[src/rtl/prog_pkg.sv]
// Shared constants and state encoding for the UART-driven memory programmer.
package prog_pkg;

    localparam logic [7:0] CMD_READ    = 8'h72;
    localparam logic [7:0] CMD_WRITE   = 8'h77;
    localparam logic [7:0] CMD_INC     = 8'h6E;

    localparam logic [7:0] RSP_UNKNOWN = 8'h3F;
    localparam logic [7:0] RSP_TIMEOUT = 8'h21;
    localparam logic [7:0] RSP_WR_OK   = CMD_WRITE;

    localparam logic [7:0] ACK_TIMEOUT = 8'd255;

    typedef enum logic [2:0] {
        ST_IDLE,
        ST_ADR2,
        ST_ADR1,
        ST_ADR0,
        ST_DHI,
        ST_DLO,
        ST_REQ,
        ST_RSP
    } state_t;

endpackage

[src/rtl/prog_rsp_tx.sv]
// Response byte queue (depth 2) feeding the UART transmitter; launches a byte
// when tx_rdy is high, then holds off for the pulse cycle plus one more.
module prog_rsp_tx (
    input  logic       clk,
    input  logic       rst,
    input  logic       push_i,
    input  logic       two_i,
    input  logic [7:0] byte0_i,
    input  logic [7:0] byte1_i,
    input  logic       tx_rdy_i,
    output logic       tx_new_o,
    output logic [7:0] tx_char_o,
    output logic       last_o
);

    logic [1:0] cnt_q, cnt_d;
    logic [7:0] buf0_q, buf0_d;
    logic [7:0] buf1_q, buf1_d;
    logic       new_q, new_d;
    logic [7:0] char_q, char_d;
    logic       hold_q, hold_d;
    logic       launch;

    // A push only ever arrives while the queue is empty, so it never races a launch.
    always_comb begin
        cnt_d  = cnt_q;
        buf0_d = buf0_q;
        buf1_d = buf1_q;
        char_d = char_q;
        new_d  = 1'b0;
        hold_d = new_q;
        launch = (cnt_q != 2'd0) && tx_rdy_i && !new_q && !hold_q;
        if (push_i) begin
            buf0_d = byte0_i;
            buf1_d = byte1_i;
            cnt_d  = two_i ? 2'd2 : 2'd1;
        end else if (launch) begin
            new_d  = 1'b1;
            char_d = buf0_q;
            buf0_d = buf1_q;
            cnt_d  = cnt_q - 2'd1;
        end
        last_o = launch && (cnt_q == 2'd1);
    end

    always_ff @(posedge clk) begin
        if (rst) begin
            cnt_q  <= 2'd0;
            buf0_q <= 8'd0;
            buf1_q <= 8'd0;
            new_q  <= 1'b0;
            char_q <= 8'd0;
            hold_q <= 1'b0;
        end else begin
            cnt_q  <= cnt_d;
            buf0_q <= buf0_d;
            buf1_q <= buf1_d;
            new_q  <= new_d;
            char_q <= char_d;
            hold_q <= hold_d;
        end
    end

    assign tx_new_o  = new_q;
    assign tx_char_o = char_q;

endmodule

[src/rtl/prog_seq.sv]
// Command sequencer: decodes UART read/write commands into single memory
// requests and returns response bytes. PROG_SEQ_AUTOINC_EN adds the 'n' command.
module prog_seq
    import prog_pkg::*;
(
    input  logic        clk,
    input  logic        rst,
    input  logic [7:0]  rx_data,
    input  logic        rx_new,
    input  logic        tx_rdy,
    output logic        tx_new,
    output logic [7:0]  tx_char,
    output logic        mem_req,
    input  logic        mem_ack,
    output logic        mem_rw,
    output logic [19:0] mem_adr,
    output logic [15:0] mem_dtw,
    input  logic [15:0] mem_dtr,
    output logic        busy
);

    state_t      state_q, state_d;
    logic [19:0] adr_q, adr_d;
    logic [15:0] dtw_q, dtw_d;
    logic        rw_q, rw_d;
    logic        req_q, req_d;
    logic [7:0]  tmo_q, tmo_d;
    logic        push;
    logic        two;
    logic [7:0]  rsp0;
    logic [7:0]  rsp1;
    logic        rsp_done;
`ifdef PROG_SEQ_AUTOINC_EN
    logic [19:0] last_q, last_d;
`endif

    always_comb begin
        state_d = state_q;
        adr_d   = adr_q;
        dtw_d   = dtw_q;
        rw_d    = rw_q;
        req_d   = req_q;
        tmo_d   = tmo_q;
        push    = 1'b0;
        two     = 1'b0;
        rsp0    = 8'd0;
        rsp1    = 8'd0;
`ifdef PROG_SEQ_AUTOINC_EN
        last_d  = last_q;
`endif
        case (state_q)
            ST_IDLE: begin
                if (rx_new) begin
                    case (rx_data)
                        CMD_READ: begin
                            rw_d    = 1'b0;
                            state_d = ST_ADR2;
                        end
                        CMD_WRITE: begin
                            rw_d    = 1'b1;
                            state_d = ST_ADR2;
                        end
`ifdef PROG_SEQ_AUTOINC_EN
                        CMD_INC: begin
                            rw_d    = 1'b1;
                            adr_d   = last_q + 20'd1;
                            state_d = ST_DHI;
                        end
`endif
                        default: begin
                            push    = 1'b1;
                            rsp0    = RSP_UNKNOWN;
                            state_d = ST_RSP;
                        end
                    endcase
                end
            end
            ST_ADR2: if (rx_new) begin
                adr_d[19:16] = rx_data[3:0];
                state_d      = ST_ADR1;
            end
            ST_ADR1: if (rx_new) begin
                adr_d[15:8] = rx_data;
                state_d     = ST_ADR0;
            end
            ST_ADR0: if (rx_new) begin
                adr_d[7:0] = rx_data;
                state_d    = rw_q ? ST_DHI : ST_REQ;
            end
            ST_DHI: if (rx_new) begin
                dtw_d[15:8] = rx_data;
                state_d     = ST_DLO;
            end
            ST_DLO: if (rx_new) begin
                dtw_d[7:0] = rx_data;
                state_d    = ST_REQ;
            end
            ST_REQ: begin
                // First REQ cycle raises the request; ack is checked before the timeout.
                if (!req_q) begin
                    req_d = 1'b1;
                    tmo_d = 8'd0;
                end else if (mem_ack) begin
                    req_d   = 1'b0;
                    tmo_d   = 8'd0;
                    push    = 1'b1;
                    state_d = ST_RSP;
`ifdef PROG_SEQ_AUTOINC_EN
                    last_d  = adr_q;
`endif
                    if (rw_q) begin
                        rsp0 = RSP_WR_OK;
                    end else begin
                        two  = 1'b1;
                        rsp0 = mem_dtr[15:8];
                        rsp1 = mem_dtr[7:0];
                    end
                end else if (tmo_q == ACK_TIMEOUT - 8'd1) begin
                    req_d   = 1'b0;
                    tmo_d   = 8'd0;
                    push    = 1'b1;
                    rsp0    = RSP_TIMEOUT;
                    state_d = ST_RSP;
                end else begin
                    tmo_d = tmo_q + 8'd1;
                end
            end
            ST_RSP: if (rsp_done) state_d = ST_IDLE;
            default: state_d = ST_IDLE;
        endcase
    end

    always_ff @(posedge clk) begin
        if (rst) begin
            state_q <= ST_IDLE;
            adr_q   <= 20'd0;
            dtw_q   <= 16'd0;
            rw_q    <= 1'b0;
            req_q   <= 1'b0;
            tmo_q   <= 8'd0;
`ifdef PROG_SEQ_AUTOINC_EN
            last_q  <= 20'd0;
`endif
        end else begin
            state_q <= state_d;
            adr_q   <= adr_d;
            dtw_q   <= dtw_d;
            rw_q    <= rw_d;
            req_q   <= req_d;
            tmo_q   <= tmo_d;
`ifdef PROG_SEQ_AUTOINC_EN
            last_q  <= last_d;
`endif
        end
    end

    prog_rsp_tx u_rsp_tx (
        .clk       (clk),
        .rst       (rst),
        .push_i    (push),
        .two_i     (two),
        .byte0_i   (rsp0),
        .byte1_i   (rsp1),
        .tx_rdy_i  (tx_rdy),
        .tx_new_o  (tx_new),
        .tx_char_o (tx_char),
        .last_o    (rsp_done)
    );

    assign mem_req = req_q;
    assign mem_rw  = rw_q;
    assign mem_adr = adr_q;
    assign mem_dtw = dtw_q;
    assign busy    = (state_q != ST_IDLE);

endmodule

[config.mk]
export PLATFORM = ihp-sg13g2
export DESIGN_NAME = prog_seq
export DESIGN_NICKNAME = d
export VERILOG_FILES = /design/src/rtl/prog_pkg.sv /design/src/rtl/prog_rsp_tx.sv /design/src/rtl/prog_seq.sv
export SDC_FILE = /design/constraint.sdc
export NUM_CORES = 1
export LEC_CHECK = 0
export BUFFER_PORTS_ARGS = -buffer_cell sg13g2_buf_1
export CAP_MARGIN = 10
export CORE_UTILIZATION = 50
export DETAILED_ROUTE_END_ITERATION = 12
export PLACE_DENSITY_LB_ADDON = 0.15
export SLEW_MARGIN = 0
export SYNTH_ARGS = -nofsm -noshare
export SYNTH_HDL_FRONTEND = slang
export SYNTH_SLANG_ARGS = --single-unit
[constraint.sdc]
create_clock -name clk -period 1.29 [get_ports clk]
set_input_delay 0.3225 -clock clk [delete_from_list [all_inputs] [get_ports clk]]
set_output_delay 0.3225 -clock clk [all_outputs]
set_load 0.05 [all_outputs]
Word-level counts from Yosys, hierarchy flattened:

Index checks and enable logic that the tools add are counted.

* register bits after elaboration: 77

* $add $sub $neg: 2
* eq/ne operators: 20
* muxes and demuxes: 47
* bitwise logic cells: 1
* reductions and logical operators: 21

Operator list (count)
* 2-to-1 mux 8 bit: 12
* 2-to-1 mux 3 bit: 11
* case mux 3 bit (8 select lines): 1
* 2-to-1 mux 6 bit: 3
* == test 8 x 7 -> 1 bit, second input constant: 2
* != test 2 bit, second input constant: 8
* case mux 8 bit (2 select lines): 1
* 2-to-1 mux 1 bit: 13
* == test 3 bit, second input constant: 4
* AND reduction 2 bit: 6
* AND reduction 9 bit: 1
* adder 8 x 1 -> 8 bit, second input constant: 1
* == test 8 bit, second input constant: 1
* 2-to-1 mux 2 bit: 4
* == test 3 x 2 -> 1 bit, second input constant: 2
* nonzero test 2 bit: 3
* logical AND 1 bit: 4
* case mux 1 bit (2 select lines): 2
* OR reduction 2 bit: 2
* == test 3 x 1 -> 1 bit, second input constant: 1
* zero test 3 bit: 1
* != test 3 bit, second input constant: 1
* AND reduction 3 bit: 1
* nonzero test 3 bit: 1
* 4 further kinds: 5

Logic depth before layout (Yosys ltp):

Gate-level depths: netlist of the first run.

* depth after elaboration: 7
* gate-level depth with buffers: 9

Hierarchy:

From an unflattened synthesis of the first run, not the netlist that was laid out.

* cells, all modules: 409
* area total of the unflattened synthesis: 6872.9 um^2

By module, submodules not included
* prog_seq: times used 1, cells an instance 279, area each 4552.3 um^2, sequential area each 2400.5 um^2
* prog_rsp_tx: times used 1, cells an instance 130, area each 2320.6 um^2, sequential area each 1371.7 um^2

Worst setup path after synthesis of the first run:

OpenSTA, ideal clock, no wires.

* path kind: input -> register
* start point: input rx_data[0]
* end point: register u_rsp_tx.char_q[0] (netlist: u_rsp_tx.tx_char_o[0])
* library setup time: 0.122 ns
* data arrival time: 1.141 ns
* path slack: 0.027 ns
* stages: 8
* buffers on the path: 3
* cells stage by stage: buf_8 xnor2_1 nand4_1 nand2b_2 buf_8 and3_1 buf_8 mux2_1

* word-level cells in the longest chain between the ends: 7

Ends and longest elaborated chain
* from (decl): RTL line prog_seq.sv:8 `input logic [7:0] rx_data,`
* == test 8 x 7 -> 1 bit: RTL line prog_seq.sv:54 `case (rx_data)`
* OR reduction 2 bit (no source line) *
* 2-to-1 mux 1 bit *: RTL line prog_seq.sv:54
* 2-to-1 mux 1 bit *: RTL line prog_seq.sv:53 `if (rx_new) begin`
* case mux 1 bit (2 select lines) *: RTL line prog_seq.sv:51 `case (state_q)`
* NOT 1 bit (no source line) *
* AND reduction 2 bit (no source line) *
* to (signal assigned): RTL line prog_rsp_tx.sv:59 `char_q <= char_d;`
* to (decl): RTL line prog_rsp_tx.sv:20 `logic [7:0] char_q, char_d;`

Every way passes the cells marked *; elsewhere a longest branch is shown, timed or not.
A chain may end at the register's enable or synchronous reset.

Worst setup path in the final report of the first run:

* start point: register rw_q (netlist: mem_rw)
* end point: output mem_rw

RTL lines
* from (decl): RTL line prog_seq.sv:25 `logic rw_q, rw_d;`
* from (signal assigned): RTL line prog_seq.sv:148 `rw_q <= rw_d;`
* to (decl): RTL line prog_seq.sv:15 `output logic mem_rw,`

No word-level cell between the ends.

==> results of run 1 <==
[kinds of logic (layout without fill, tap and decap cells)]
family                    after synthesis  in the layout  share of synthesized area (%)
xor gates and xnor gates               10             10                           2.09
and+or+nand+nor                       190            190                           23.2
muxes                                  12             12                           3.14
other                                   1             77                          0.105
DFF                                    77             77                           54.4
buffers and inverters                  42            186                           5.57
AOI/OAI and AO/OA                      82             82                           11.5
[worst max path at each step]
stage                from               endpoint  cells after the start
6_report           mem_rw                 mem_rw                      1
5_1_grt          tmo_q[6]      u_rsp_tx.cnt_q[0]                      6
4_1_cts        state_q[0]                   busy                      4
3_5_place_dp   rx_data[4]  u_rsp_tx.tx_char_o[7]                      7
3_3_place_gp   rx_data[4]  u_rsp_tx.tx_char_o[5]                      7
2_1_floorplan  rx_data[0]  u_rsp_tx.tx_char_o[0]                      8
[stage by stage]
stage	std cells	util, %
after floorplan	490	-
after global placement	603	62.6
after detailed placement	603	62.6
after CTS	623	65.8
after global routing	634	66.7
final	634	66.7
[flip-flops by register name (all words and copies together), names as in the netlist]
register / flops
u_rsp_tx.buf1_q: 8
tmo_q: 8
mem_adr: 20
u_rsp_tx.buf0_q: 8
u_rsp_tx.tx_char_o: 8
state_q: 3
mem_req: 1
u_rsp_tx.hold_q: 1
u_rsp_tx.cnt_q: 2
mem_rw: 1
u_rsp_tx.tx_new_o: 1
mem_dtw: 16
[placed cells by master, fill, tap and decap left out]
master / n
nor4_2: 2
xor2_1: 4
nand2b_1: 7
or2_1: 3
o21ai_1: 21
buf_1: 128
inv_1: 21
nand3b_1: 2
tiehi: 77
nor2b_2: 1
mux2_1: 12
and4_1: 3
and3_2: 2
nand2_1: 88
dfrbpq_2: 5
buf_2: 10
xnor2_1: 6
nor2_2: 2
and3_1: 1
nor3_2: 2
nand4_1: 3
nand2b_2: 1
and2_2: 1
inv_2: 1
buf_4: 2
a221oi_1: 9
nor3_1: 4
and2_1: 10
nand3_1: 19
buf_8: 24
a21oi_1: 50
a21o_1: 2
nor2_1: 24
dfrbpq_1: 72
nor2b_1: 15
[area by class of cell]
type | instances | share of cell area [%]
Timing Repair Buffer | 147 | 13.8
Multi-Input combinational cell | 294 | 31.4
Tie cell | 77 | 6.31
Clock buffer | 17 | 4.43
Clock inverter | 3 | 0.184
Sequential cell | 77 | 42.7
Inverter | 19 | 1.19
[repair_timing]
item,in CTS,in global routing
gates cloned,0,0
setup buffers,0,11
gates resized for setup,3,12
pin swaps,0,5
setup endpoints to repair,1,14
[power groups by stage]
stage          clock (mW)  combinational [mW]  sequential (mW)
2_1_floorplan           0               0.267             3.45
3_3_place_gp            0               0.449             3.39
3_5_place_dp            0               0.457             3.39
4_1_cts              1.60               0.462             3.36
5_1_grt              1.70               0.522             3.36
6_report             1.55               0.467             3.36
[per-layer routing]
layer | wire [um] | track usage, %
Metal2 | 7340 | 21.2
Metal3 | 5780 | 12.6
Metal4 | 320 | 0
Metal5 | 30 | 0
==> metrics.txt, run 1 <==
internal power=between 4 and 5 mW; Setup CP Type=flop to output port; Layout fillers=690; vias in the first global route=between 3000 and 4000; Slowest-stage cell, CP=dfrbpq_1; Detailed Routing Iterations Pass 1=4; detailed placement HPWL=10.7 mm; area post-placement=8320 um2; Setup Skew=between 0.01 and 0.015 ns; final WL=approximately 13 mm; storage element area=3780 um2; max-cap viol count=0; Net Sw Frac=17.2%; share of layout cells above drive strength 1=8.36%; Ports=77; RSZ-0062 raised after global routing=true; footprint of the multi-input gates=approximately 2800 um2; Initial Util=52.2%; Congestion Overflow GR=0; CP peak stage delay=between 0.2 and 0.3 ns; Setup Viol. Count Final=0; CTS Buf Count=17; IR drop worst, VDD=about 5.2 mV; FMAX=between 800 and 900 MHz; synthesized area=around 6900 um2; sequential share of power=a little over three fifths; Die Footprint=between 20000 and 25000 um2; Root Buffer=buf_4; vias per cell=about 5.2; Critical Path, Cell by Cell=buf_1; well tap count=0; Placer Congestion=about 0.52; hold crit path type=input pin to flop; Final Hold Viols=0; Core ar.=roughly 13000 um2; largest net degree at the start of global routing=17; clock buffer depth=2; H-Tree Depth=4; IO Port Bufs=between 70 and 80; Pwr per Cell Area=about 610 nW/um2; end point of the worst hold path=u_rsp_tx.buf1_q[1]; Seq/Total Area, Yosys=a little over half; delay-heaviest family, CP=flip-flops; Clk pwr share=28.8%; cells after synthesis=414; crit path time final=around 1.2 ns; hold-critical path depth=3; setup ws final=0.0849 ns; CP bufs+invs=1; Clock Pin Slew Worst Setup and Hold Paths=approximately 0.030 ns; total track usage=under 10%; R2R cell count=6; FP Rows=30; clk sink count=77; yosys warns=1; hold_sp=mem_dtr[1]; drt first-iter violations=207; outcome=complete, but fails checks; antenna viol nets, final=0; fin nets=roughly 660; R2R Path End=tmo_q[6]; library cells used by synthesis=32; CTS tree=built; Chip Height=approximately 150 um; syn_area_per_cell=between 15 and 20 um2; Worst Path Max Fanout=7; NetSw=0.926 mW; Relative slew margins=approximately nine tenths; failing checks=fanout limit; CP startpoint kind=flop; post-place setup slack=-0.0759 ns; Syn-to-layout area delta=27.6%; Worst-Margin Slew=0.251 ns; setup slack, reg-to-reg=about 0.09 ns; setup_tns=0 ns; via count=3278; Min Hold Slack=approximately 0.15 ns; worst r2r src=state_q[2]; most frequent cell after synthesis=nand2_1; Worst EP arrival=approximately 0.88 ns; CP endpoint kind=output port; first-pass GRT wire length=around 22 mm; Hold Buf Count CTS=0; fin crit share=between 90 and 100%; DR WL/cell=roughly 21 um; Main synth FF type=dfrbpq_1; Comb power frac=8.7%; Slew Limit Fails=0; antenna violations before repair=0; max-fanout violation count=1; DRC=0; list of most frequent post-synthesis cells=nand2_1, dfrbpq_1, a21oi_1; antenna fix cells=0; Die Width=approximately 150 um; worst-skew pair later-pin latency=0.33 ns; main area contributors after synthesis=dfrbpq_1, nand2_1, a21oi_1; Synth top area share=approximately 54%; Design Area, Final=approximately 9000 um2; Worst Path Required=just under 1 ns; leakage=~320 nW; flop and latch count out of synthesis=77; power after layout=5.38 mW; Synth area leader=dfrbpq_1
No activity file was read; power rests on OpenSTA's default activity.
==> run 2: changes to the inputs <==
--- a/config.mk
+++ b/config.mk
@@ -10,2 +10,3 @@
 export CORE_UTILIZATION = 50
+export CTS_BUF_LIST = sg13g2_buf_4 sg13g2_buf_8
 export DETAILED_ROUTE_END_ITERATION = 12
==> constraint.sdc (replaced) <==
create_clock -name clk -period 1.29 [get_ports clk]
set_input_delay 0.0645 -clock clk [delete_from_list [all_inputs] [get_ports clk]]
set_output_delay 0.0645 -clock clk [all_outputs]
set_load 0.05 [all_outputs]
==> metrics.txt, run 2 (same netlist as run 1, synthesis figures left out) <==
Initial Util=52.2% (unchanged); fin crit share=93.7% (+0.32 points); Root Buffer=buf_4; largest net degree at the start of global routing=17 (unchanged); CP endpoint kind=flop; Slew Limit Fails=0 (unchanged); Routed Metal2 length=7.17 mm (-2.4%); via count=3337 (+1.8%); CTS tree=built; IO Port Bufs=76 (unchanged); CP startpoint kind=flop; max reg flops=20 (unchanged); max-fanout violation count=1 (unchanged); Worst Path Required=1.50 ns (+0.53 ns); Final Hold Viols=0 (unchanged); fin util=66.7% (+0.068 points); leakage=317 nW (+0.32%); DR WL/cell=21.4 um (+0.85%); max-cap viol count=0 (unchanged); RSZ-0062 raised after global routing=true; IR drop worst, VDD=12.0 mV (+130%); antenna viol nets, final=0 (unchanged); Placer Congestion=0.515 (-1.2%); Min Hold Slack=0.0410 ns (-0.113 ns); clock buffer depth=2 (unchanged); total track usage=8.03% (-0.15 points); FMAX=827 MHz (-0.34%); detailed placement HPWL=10.5 mm (-1.3%); Chip Height=153 um (unchanged); well tap count=0 (unchanged); Detailed Routing Iterations Pass 1=4 (unchanged); share of layout cells above drive strength 1=7.83% (-0.53 points); outcome=complete, but fails checks; Clock Pin Slew Worst Setup and Hold Paths=0.03 ns (about the same); Syn-to-layout area delta=27.7%; Worst Path Max Fanout=8 (+1); antenna violations before repair=0 (unchanged); fin nets=654 (-1.2%); vias in the first global route=3366 (-3.1%); worst-skew pair later-pin latency=0.33 ns (about the same); Post-Layout Cell Count=626 (-1.3%); clk sink count=77 (unchanged); Core ar.=13300 um2 (unchanged); vias per cell=5.33 (+3.1%); crit path time final=1.21 ns (+0.00411 ns); most frequent cells in the layout=buf_1, nand2_1, tiehi; dpl cells=584 (-3.2%); setup slack, reg-to-reg=0.08 ns (about the same); Die Footprint=23300 um2 (unchanged); FP Rows=30 (unchanged); Die Width=153 um (unchanged); Metal4 Wirelength=348 um (+8.8%); hold crit path type=input pin to flop; drt first-iter violations=195 (-5.8%); Setup Viol. Count Final=0 (unchanged); Worst EP arrival=1.42 ns (+0.54 ns); Pwr per Cell Area=606 nW/um2 (-0.23%); Setup Skew=0.00553 ns (-0.00527 ns); Worst-Margin Slew=0.236 ns (-0.0151 ns); commonest non-fill, non-tap cell in the layout=buf_1; antenna fix cells=0 (unchanged); final WL=13.4 mm (-0.42%); Setup CP Type=flop to flop; Congestion Overflow GR=0 (unchanged); Relative slew margins=90.6% (+0.60 points); WL Metal3=5.87 mm (+1.6%); H-Tree Depth=4 (unchanged); failing checks=fanout limit; DRC=0 (unchanged); first-pass GRT wire length=21.3 mm (-1.9%); Ports=77 (unchanged); CTS Buf Count=17 (unchanged)
==> run 2: cell count changes in the layout (fill, tap and decap cells not counted), sizes merged <==
| cell | delta |
|---|---|
| buf | -22 |
| dlygate4sd3 | +14 |
==> run 2: area by class of cell <==
cell class | count | area, um2
fillers | 677 | 4420
clock inverters | 3 | 16.3
multi-input cells | 294 | 2790
flip-flops and latches | 77 | 3780
clock buffers | 17 | 392
repair buffers | 139 | 1220
inverters | 19 | 105
tie cells | 77 | 559
==> run 2: worst max-delay path, cell delays in order (launching register included) <==
cell	delay (ns)
dfrbpq_2	0.19
nand4_1	0.17
nor4_2	0.17
o21ai_1	0.17
and3_1	0.15
buf_8	0.10
mux2_1	0.13
==> run 2: routing by layer <==
layer	track usage, %	share of wire [%]
Metal5	0	0.22
Metal4	0	2.6
Metal3	12.5	44
Metal2	20.6	53
==> run 2: final timing paths <==
| path | from | end | depth (start not counted) |
|---|---|---|---|
| hold reg to reg | u_rsp_tx.tx_new_o | u_rsp_tx.hold_q | 1 |
| setup reg to reg | tmo_q[6] | u_rsp_tx.tx_char_o[7] | 6 |
| setup / recovery | tmo_q[6] | u_rsp_tx.tx_char_o[7] | 6 |
| hold / removal | rx_data[6] | mem_dtw[6] | 4 |
==> run 2: power by group <==
part | switching (mW) | internal [mW]
Combinational | 0.289 | 0.172
Sequential | 0.0292 | 3.34
Clock | 0.604 | 0.939
Total | 0.922 | 4.45
==> run 2: timing repair <==
item | CTS | global route
hold buffers | 14 | 0
gates resized for setup | 0 | 21
hold endpoints to repair | 16 | 0
setup buffers | 0 | 8
setup endpoints to repair | 0 | 24
==> run 2: through the flow <==
stage	cell area (um2)	setup slack (ns)	total power, mW	TNS, ns
detailed placement	8080	0.0363	3.82	0
global route	8860	-0.0271	5.58	-0.117
global placement	8080	0.0868	3.81	0
floorplan	7490	0.165	3.71	0
finish	8860	0.0808	5.37	0
CTS	8710	0.0255	5.41	0
